$ cat src/rtl/spi_cmd_pkg.sv
// Shared constants for the SPI command decoder: opcodes, FSM encoding and
// command-word field positions.
package spi_cmd_pkg;

  // Opcodes carried in the top byte of the command word
  localparam logic [7:0] OP_NOP    = 8'h00;
  localparam logic [7:0] OP_WRITE  = 8'h01;
  localparam logic [7:0] OP_SET    = 8'h02;
  localparam logic [7:0] OP_CLEAR  = 8'h03;
  localparam logic [7:0] OP_TOGGLE = 8'h04;

  // FSM state encoding
  localparam logic [1:0] ST_IDLE    = 2'd0;
  localparam logic [1:0] ST_CAPTURE = 2'd1;
  localparam logic [1:0] ST_EXEC    = 2'd2;

  // Command word field positions
  localparam int unsigned OPC_MSB  = 31;
  localparam int unsigned OPC_LSB  = 24;
  localparam int unsigned ADDR_MSB = 23;
  localparam int unsigned ADDR_LSB = 16;
  localparam int unsigned DATA_MSB = 15;
  localparam int unsigned DATA_LSB = 0;

  // New register value for a register-modifying opcode; anything else keeps cur
  function automatic logic [15:0] apply_op(input logic [7:0]  opc,
                                           input logic [15:0] cur,
                                           input logic [15:0] data);
    logic [15:0] res;
    res = cur;
    unique case (opc)
      OP_WRITE:  res = data;
      OP_SET:    res = cur | data;
      OP_CLEAR:  res = cur & ~data;
      OP_TOGGLE: res = cur ^ data;
      default:   res = cur;
    endcase
    return res;
  endfunction

endpackage

$ cat src/rtl/sync_edge.sv
// Multi-flop synchronizer for an asynchronous pin, reset to the idle-high level,
// with a rising-edge pulse derived from one extra history flop.
module sync_edge #(
  parameter int unsigned Stages = 2
) (
  input  logic clk_i,
  input  logic rst_i,
  input  logic async_i,
  output logic sync_o,
  output logic rise_o
);

  logic [Stages-1:0] sync_q;
  logic              prev_q;

  // Shift the pin through the synchronizer chain and keep the previous level
  always_ff @(posedge clk_i) begin
    if (rst_i) begin
      sync_q <= '1;
      prev_q <= 1'b1;
    end else begin
      sync_q <= {sync_q[Stages-2:0], async_i};
      prev_q <= sync_q[Stages-1];
    end
  end

  // Level and edge outputs
  always_comb begin
    sync_o = sync_q[Stages-1];
    rise_o = sync_q[Stages-1] & ~prev_q;
  end

endmodule

$ cat src/rtl/spi_cmd_decoder.sv
// Applies the 32-bit SPI receive word to a bank of control registers once per
// chip-select frame, reporting each command with a done or error pulse.
module spi_cmd_decoder
  import spi_cmd_pkg::*;
#(
  parameter int unsigned NUM_REGS    = 8,
  parameter int unsigned DATA_W      = 16,
  parameter int unsigned SYNC_STAGES = 2
) (
  input  logic                       CLK,
  input  logic                       RST,
  input  logic                       SS,
  input  logic [31:0]                byteRx,
  output logic [NUM_REGS*DATA_W-1:0] REGS,
  output logic                       CMD_DONE,
  output logic                       CMD_ERR,
  output logic [7:0]                 ERR_COUNT,
  output logic [31:0]                LAST_CMD
);

  logic              ss_sync;
  logic              ss_rise;

  logic [1:0]        state_q, state_d;
  logic [31:0]       cmd_q, cmd_d;
  logic [31:0]       last_q, last_d;
  logic [DATA_W-1:0] regs_q [NUM_REGS];
  logic [DATA_W-1:0] regs_d [NUM_REGS];
  logic              done_q, done_d;
  logic              err_q, err_d;
  logic [7:0]        cnt_q, cnt_d;

  logic [7:0]        opc;
  logic [7:0]        addr;
  logic [15:0]       data;
  logic              addr_in_range;
  logic              cmd_ok;

  sync_edge #(
    .Stages (SYNC_STAGES)
  ) u_ss_sync (
    .clk_i   (CLK),
    .rst_i   (RST),
    .async_i (SS),
    .sync_o  (ss_sync),
    .rise_o  (ss_rise)
  );

  // Split the held command word into its fields and classify it
  always_comb begin
    opc           = cmd_q[OPC_MSB:OPC_LSB];
    addr          = cmd_q[ADDR_MSB:ADDR_LSB];
    data          = cmd_q[DATA_MSB:DATA_LSB];
    addr_in_range = ({24'd0, addr} < NUM_REGS);
    cmd_ok        = 1'b0;
    unique case (opc)
      OP_NOP:                                cmd_ok = 1'b1;
      OP_WRITE, OP_SET, OP_CLEAR, OP_TOGGLE: cmd_ok = addr_in_range;
      default:                               cmd_ok = 1'b0;
    endcase
  end

  // Next-state: wait for end of frame, capture the word, then execute it
  always_comb begin
    state_d = state_q;
    cmd_d   = cmd_q;
    last_d  = last_q;
    regs_d  = regs_q;
    done_d  = 1'b0;
    err_d   = 1'b0;
    cnt_d   = cnt_q;
    unique case (state_q)
      ST_IDLE: begin
        if (ss_rise) state_d = ST_CAPTURE;
      end
      ST_CAPTURE: begin
        // A chip-select that already dropped again was a glitch: drop it silently
        if (ss_sync) begin
          cmd_d   = byteRx;
          last_d  = byteRx;
          state_d = ST_EXEC;
        end else begin
          state_d = ST_IDLE;
        end
      end
      ST_EXEC: begin
        state_d = ST_IDLE;
        if (cmd_ok) begin
          done_d = 1'b1;
          for (int unsigned i = 0; i < NUM_REGS; i++) begin
            if (addr == 8'(i)) regs_d[i] = apply_op(opc, regs_q[i], data);
          end
        end else begin
          err_d = 1'b1;
          if (cnt_q != 8'hFF) cnt_d = cnt_q + 8'd1;
        end
      end
      default: state_d = ST_IDLE;
    endcase
  end

  // State, register bank and status registers
  always_ff @(posedge CLK) begin
    if (RST) begin
      state_q <= ST_IDLE;
      cmd_q   <= '0;
      last_q  <= '0;
      done_q  <= 1'b0;
      err_q   <= 1'b0;
      cnt_q   <= '0;
      for (int unsigned i = 0; i < NUM_REGS; i++) regs_q[i] <= '0;
    end else begin
      state_q <= state_d;
      cmd_q   <= cmd_d;
      last_q  <= last_d;
      done_q  <= done_d;
      err_q   <= err_d;
      cnt_q   <= cnt_d;
      regs_q  <= regs_d;
    end
  end

  // Flatten the register bank and drive the status outputs
  always_comb begin
    REGS = '0;
    for (int unsigned i = 0; i < NUM_REGS; i++) REGS[i*DATA_W +: DATA_W] = regs_q[i];
    CMD_DONE  = done_q;
    CMD_ERR   = err_q;
    ERR_COUNT = cnt_q;
    LAST_CMD  = last_q;
  end

endmodule
$ cat config.mk
export PLATFORM = asap7
export DESIGN_NAME = spi_cmd_decoder
export DESIGN_NICKNAME = d
export VERILOG_FILES = /design/src/rtl/spi_cmd_pkg.sv /design/src/rtl/sync_edge.sv /design/src/rtl/spi_cmd_decoder.sv
export SDC_FILE = /design/constraint.sdc
export NUM_CORES = 1
export LEC_CHECK = 0
export CAP_MARGIN = 25
export CORE_MARGIN = 1
export CORE_UTILIZATION = 30
export CORNER = BC
export DETAILED_ROUTE_END_ITERATION = 6
export DONT_BUFFER_PORTS = 1
export SLEW_MARGIN = 20
export SYNTH_ARGS = -nofsm -noshare
export SYNTH_HDL_FRONTEND = slang
export SYNTH_SLANG_ARGS = --single-unit
$ cat constraint.sdc
# times in ps, capacitances in fF
create_clock -name CLK -period 470 [get_ports CLK]
set_input_delay 94 -clock CLK [delete_from_list [all_inputs] [get_ports CLK]]
set_output_delay 94 -clock CLK [all_outputs]
set_load 2 [all_outputs]
==> results of run 1 <==
## power by group through the flow
stage | Sequential [W] | Clock, W | Combinational (W)
2_1_floorplan | 0.000586 | 0 | 0.0000597
3_3_place_gp | 0.000588 | 0 | 0.0000631
3_5_place_dp | 0.000588 | 0 | 0.0000634
4_1_cts | 0.000571 | 0.000684 | 0.0000635
5_1_grt | 0.000570 | 0.000702 | 0.0000667
6_report | 0.000570 | 0.000679 | 0.0000643
## Yosys cell counts, drive strengths merged, types with 3 or more instances
library cell / instances / area [um2]
NOR2: 18 / 1.57
OR3: 6 / 0.525
DFFHQN: 175 / 51.0
OAI21: 7 / 0.816
AND5: 6 / 1.22
AND3: 22 / 1.92
OA211: 197 / 23.0
OR2: 3 / 0.262
OA21: 144 / 14.7
OR5: 9 / 1.18
XNOR2: 3 / 0.496
NAND2: 35 / 3.06
INV: 173 / 7.71
OR4: 3 / 0.321
NAND3: 4 / 0.642
AO21: 128 / 12.5
AND2: 134 / 11.8
AND4: 6 / 0.700
BUF: 90 / 7.61
## path summary, 6_finish.rpt
| check | startpoint | endpoint | slack (ps) | cells after the start |
|---|---|---|---|---|
| worst min register to register | u_ss_sync.sync_q[0] | u_ss_sync.sync_q[1] | 32 | 1 |
| worst max register to register | LAST_CMD[26] | REGS[98] | 75 | 6 |
| worst max-delay path | LAST_CMD[26] | REGS[98] | 75 | 6 |
| worst min-delay path | RST | ERR_COUNT[7] | 25 | 1 |
## sequential cells by signal, indices dropped and copies added, names as in the netlist
name              cells
REGS                128
LAST_CMD             32
ERR_COUNT             8
u_ss_sync.sync_q      2
CMD_ERR               1
u_ss_sync.prev_q      1
CMD_DONE              1
state_q               2
## worst register-to-register path, delay by kind of cell, from the launching register on
family,cells,stage delay [ps]
compound gates,2,30
simple gates,2,161
buf+inv,2,116
flops,1,75
## metrics by stage
stage | utilization (%) | hold WS [ps]
final | 31.5 | 25.0
after floorplan | - | 30.4
after CTS | 31.5 | 24.3
after global placement | 29.8 | 30.8
after detailed placement | 29.8 | 30.9
after global routing | 31.5 | 21.6
## cells by family after synthesis
kind of cell | Yosys count | share of synthesized area, %
buffers and inverters | 263 | 10.8
AO/OA/AOI/OAI | 478 | 36.2
flip-flops | 175 | 36.1
AND/OR/NAND/NOR | 246 | 16.4
adder cells (fa/ha/maj) | 1 | 0.0928
XOR/XNOR | 3 | 0.351
## cell type report
type	count	area, um2	area share [%]
Multi-Input combinational cell	728	75.1	51.0
Timing Repair Buffer	5	0.671	0.456
Inverter	173	7.73	5.25
Sequential cell	175	51.0	34.7
Clock buffer	19	6.18	4.20
Clock inverter	12	1.79	1.22
Tap cell	160	4.67	3.17
## cell usage in the layout (no fill, tap or decap), types with 4 or more instances in the layout
cell type,synthesis,layout
OA21x2,144,144
NAND3x1,4,4
BUFx6f,13,4
DFFHQNx1,175,175
AND2x2,133,133
NOR2x1,18,18
AND4x2,6,6
INVx1,166,165
INVx3,1,6
BUFx16f,0,16
OR3x1,6,5
INVx2,5,6
NAND2x1,35,35
OR5x2,9,9
AO21x1,41,41
OA211x2,197,197
AND3x1,22,21
OAI21x1,7,7
AO21x2,87,87
## routing by layer
metal	vias to the layer above	global-route usage (%)	share of wire (%)
M7	-	0	0
M6	0	0	0
M5	0	3.17	4.5
M4	137	4.37	11
M3	675	18.7	47
M2	6039	20.1	38
M1	3883	-	-
==> results.py, run 1 <==
metrics = {
    "outcome": {
        "outcome": "completed",
    },
    "detailed_routing": {
        "num_vias": 10734,
        "dr.pass1.iters": 4,
        "m4_length_um": 487,
        "drt_iter0_markers": 320,
        "drt-m2-wl_um": 1700,
        "antenna_left": 0,
        "wl_per_cell_um": 3.56,
        "viasPerCell": 8.44,
        "m3_length_um": 2140,
        "wirelength_um": 4530,
        "route.detailed.drc": 0,
    },
    "clocking": {
        "cts.sinks": 175,
        "cts.path.max_buffers": 2,
        "path_clk_slew_ps": 12,
        "hold_buffers": 0,
        "clock_latency_ps": 64,
        "ctsHtreeMaxLevel": 4,
        "cts_tree": "done",
        "cts.repair.resized": 0,
        "postCtsSetupRepairBufs": 0,
        "root_buffer": "BUFx8",
        "numCtsBuffers": 17,
    },
    "layout": {
        "drive_above_1_share_pct": 56.9,
        "n_antenna_cell": 0,
        "syn_to_final_growth_pct": 4.06,
        "layout.nets": 1135,
        "instances_no_fill": 1272,
        "fillCellCount": 2080,
        "fin_area_um2": 147,
    },
    "placement": {
        "portBuffers": 0,
        "place_ws_ps": 113,
        "hpwl_um": 3000,
        "gp_congestion": 0.565,
        "dpl.cell_count": 1241,
        "place_area_um2": 139,
    },
    "critical_path": {
        "crit_path_start_kind": "register",
        "path_max_fanout": 100,
        "crit_slowest_cell": "INVx1",
        "crit_buf_inv": 2,
        "path_class": "register to register",
        "worstPathArrival_ps": 443,
        "worstPathCellList": "INVx1 > AND3x2 > BUFx6f > AND2x2 > OA21x2 > AO21x1",
        "critPathTopFamily": "buffers and inverters",
        "crit_required_ps": 519,
        "critPathMaxStageDelay_ps": 76,
        "end_kind": "register",
    },
    "die": {
        "coreArea_um2": 468,
        "dieArea_um2": 562,
        "fp-row-count": 80,
        "die_h_um": 23.7,
        "ioPinCount": 205,
        "fp.dieW_um": 23.7,
        "start_util_pct": 30.2,
    },
    "sta": {
        "max_freq_mhz": 2530,
        "finalWorstSetupSlack_ps": 75.3,
        "period_share_pct": 84.0,
        "worst_pin_slew_ps": 228,
        "worst_clock_skew_ps": 8.93,
        "drv_slew": 0,
        "slew_headroom_pct": 28.6,
        "setup_violations": 0,
        "rsz0062_at_grt": "false",
        "hold_viol_final": 0,
        "fin_tns_setup_ps": 0,
        "layout_min_cycle_time_ps": 395,
    },
    "logic_synthesis": {
        "synth_cell_types": 32,
        "yosysWarnings": 1,
        "postSynthAreaPerCell_um2": 0.121,
        "syn_area_um2": 141,
        "synth_ff_type": "DFFHQNx1",
        "synth_nets": 1201,
        "ys_ff_latch": 175,
        "seq_area_frac_synth_pct": 36.1,
        "async_reset_ff_share_pct": 0,
        "netlist_instances": 1166,
    },
    "power_and_ir_drop": {
        "p_comb_share_pct": 4.9,
        "p_leak_nw": 115,
        "power_w": 0.00131,
        "pwr-share-seq_pct": 43.4,
        "pwr-share-clk_pct": 51.7,
        "ir_worst_vdd_v": 0.00530,
        "swShare_pct": 24.4,
        "p_int_w": 0.000993,
        "switchingPower_w": 0.000321,
        "power_density_mw_per_mm2": 8930,
    },
    "job": {
        "maxCapViolCount": 0,
    },
    "grt": {
        "grt_pass1_vias": 9293,
        "grt-ovfl-total": 0,
        "grt_max_degree": 129,
        "grt_pass1_wl_um": 6260,
        "grt_util_all_layers_pct": 9.44,
    },
    "worst_hold_path": {
        "hp-class": "input pin to register",
    },
}
(Power assumes the default switching activity.)
==> run 2, diff against run 1 <==
--- a/config.mk
+++ b/config.mk
@@ -5,6 +5,7 @@
 export SDC_FILE = /design/constraint.sdc
 export NUM_CORES = 1
 export LEC_CHECK = 0
+export ABC_AREA = 1
 export CAP_MARGIN = 25
 export CORE_MARGIN = 1
 export CORE_UTILIZATION = 30
==> constraint.sdc (replaced) <==
# times in ps, capacitances in fF
create_clock -name CLK -period 370 [get_ports CLK]
set_input_delay 74 -clock CLK [delete_from_list [all_inputs] [get_ports CLK]]
set_output_delay 74 -clock CLK [all_outputs]
set_load 2 [all_outputs]
==> results.py, run 2 <==
metrics = {
    "power_and_ir_drop": {
        "switchingPower_w": 0.000412,
        "power_density_mw_per_mm2": 11100,
        "swShare_pct": 22.6,
        "ir_worst_vdd_v": 0.00464,
        "p_leak_nw": 107,
        "power_w": 0.00182,
        "pwr-share-clk_pct": 55.0,
        "p_int_w": 0.00141,
        "pwr-share-seq_pct": 39.6,
        "p_comb_share_pct": 5.4,
    },
    "die": {
        "fp-row-count": 83,
        "coreArea_um2": 507,
        "fp.dieW_um": 24.7,
        "dieArea_um2": 608,
        "start_util_pct": 30.4,
        "ioPinCount": 205,
        "die_h_um": 24.7,
    },
    "logic_synthesis": {
        "synth_cell_types": 28,
        "synth_nets": 1330,
        "synth_area_leader_cell": "DFFHQNx1",
        "netlist_instances": 1295,
        "ys_top_cells_by_area": "DFFHQNx1, AOI21x1, OAI21x1, NAND2x1, NOR2x1",
        "synth_top_area_share_pct": 33.1,
        "synth_ff_type": "DFFHQNx1",
        "postSynthAreaPerCell_um2": 0.119,
        "syn_area_um2": 154,
        "yosysWarnings": 1,
        "synth.most_common_cell": "INVx1",
        "async_reset_ff_share_pct": 0,
        "ys_ff_latch": 175,
        "seq_area_frac_synth_pct": 33.1,
        "ys_top_cells_by_count": "INVx1, NAND2x1, NOR2x1",
    },
    "detailed_routing": {
        "antenna_left": 0,
        "wl_per_cell_um": 3.26,
        "dr.pass1.iters": 4,
        "num_vias": 10710,
        "route.detailed.drc": 0,
        "viasPerCell": 7.49,
        "drt_iter0_markers": 153,
        "wirelength_um": 4660,
    },
    "critical_path": {
        "crit_path_start_kind": "register",
        "end_kind": "register",
        "reg2reg_slack_ps": 73,
        "path_class": "register to register",
        "worstPathArrival_ps": 347,
        "crit_required_ps": 420,
        "path_max_fanout": 17,
    },
    "layout": {
        "final_cell_mix": "INVx1, NAND2x1, NOR2x1, DFFHQNx1, AOI21x1",
        "final_common_cell": "INVx1",
        "instances_no_fill": 1429,
        "syn_to_final_growth_pct": 6.25,
        "layout.nets": 1285,
        "multiInputGateArea_um2": 88.4,
        "drive_above_1_share_pct": 20.0,
        "largest_reg_flops": 128,
        "seqCellArea_um2": 51.0,
        "fillCellCount": 2318,
        "n_antenna_cell": 0,
    },
    "sta": {
        "max_freq_mhz": 3370,
        "fin_tns_setup_ps": 0,
        "worst_clock_skew_ps": 18.6,
        "rsz0062_at_grt": "false",
        "hold_viol_final": 0,
        "slew_headroom_pct": 28.3,
        "drv_slew": 0,
        "worst_pin_slew_ps": 229,
        "setup_violations": 0,
        "layout_min_cycle_time_ps": 297,
        "period_share_pct": 80.3,
    },
    "grt": {
        "grt_pass1_vias": 9654,
        "grt-ovfl-total": 0,
        "grt_max_degree": 140,
        "grt_pass1_wl_um": 6540,
        "grt_util_all_layers_pct": 9.16,
    },
    "clocking": {
        "cts.sinks": 175,
        "root_buffer": "BUFx8",
        "postCtsSetupRepairBufs": 0,
        "cts.repair.resized": 0,
        "numCtsBuffers": 17,
        "path_clk_slew_ps": 14,
        "hold_buffers": 0,
        "cts.path.max_buffers": 2,
        "clock_latency_ps": 72,
        "ctsHtreeMaxLevel": 4,
        "cts_tree": "done",
    },
    "placement": {
        "portBuffers": 0,
        "dpl.cell_count": 1396,
        "gp_congestion": 0.549,
        "hpwl_um": 3150,
    },
    "outcome": {
        "outcome": "completed",
    },
    "worst_hold_path": {
        "hp-class": "input pin to register",
    },
    "job": {
        "maxCapViolCount": 0,
    },
}
## run 2: power by group through the flow
| stage | clock (W) | sequential, W | combinational, W |
|---|---|---|---|
| 6_report | 0.00100 | 0.000722 | 0.0000984 |
| 5_1_grt | 0.00103 | 0.000722 | 0.000103 |
| 4_1_cts | 0.00100 | 0.000723 | 0.0000863 |
| 3_5_place_dp | 0 | 0.000745 | 0.0000861 |
| 3_3_place_gp | 0 | 0.000745 | 0.0000861 |
| 2_1_floorplan | 0 | 0.000744 | 0.0000888 |
## run 2: final timing paths
kind | start | endpoint | cells past startpoint
worst min-delay path | SS | u_ss_sync.sync_q[0] | 1
worst max register to register | LAST_CMD[24] | REGS[28] | 8
worst max-delay path | LAST_CMD[24] | REGS[28] | 8
worst min register to register | u_ss_sync.prev_q | state_q[0] | 1
## run 2: critical path, stage by stage (launching register included)
cell      delay (ps)
DFFHQNx1          61
NAND2x2           20
NOR2x1            13
OAI21x1           25
AOI21x1           22
NAND2x2           42
INVx2             48
NAND2x1           22
AOI21x1           10
## run 2: cell families (layout without fill, tap and decap cells)
logic type	count (synthesis)	count (layout)	synth area share [%]
XOR/XNOR	6	6	0.625
flip-flops	175	175	33.1
AND/OR/NAND/NOR	403	403	24.5
AO/OA/AOI/OAI	441	441	32.2
buffers and inverters	270	238	9.62
## run 2: cell type report
| class | instances | share of cell area (%) |
|---|---|---|
| multi-input cells | 850 | 54.0 |
| inverters | 192 | 5.27 |
| repair buffers | 14 | 1.18 |
| clock inverters | 5 | 0.294 |
| flip-flops and latches | 175 | 31.2 |
| clock buffers | 27 | 5.08 |
| well taps | 166 | 2.96 |
## run 2: stage by stage
step,area (um2),hold slack [ps],utilization (%),setup slack [ps]
after floorplan,154,30.4,-,140
after global placement,154,31.6,30.5,89.6
after detailed placement,154,30.9,30.5,85.1
after CTS,163,11.3,32.2,85.2
after global routing,164,4.07,32.3,62.0
final,164,4.17,32.3,72.9
## run 2: routing by layer
metal,GRT usage [%],routed length (um),vias up
M7,0,0,-
M2,20.3,1820,5956
M5,2.40,160,0
M3,17.0,2110,613
M4,5.29,558,109
M6,0,0,0
M1,-,-,4032
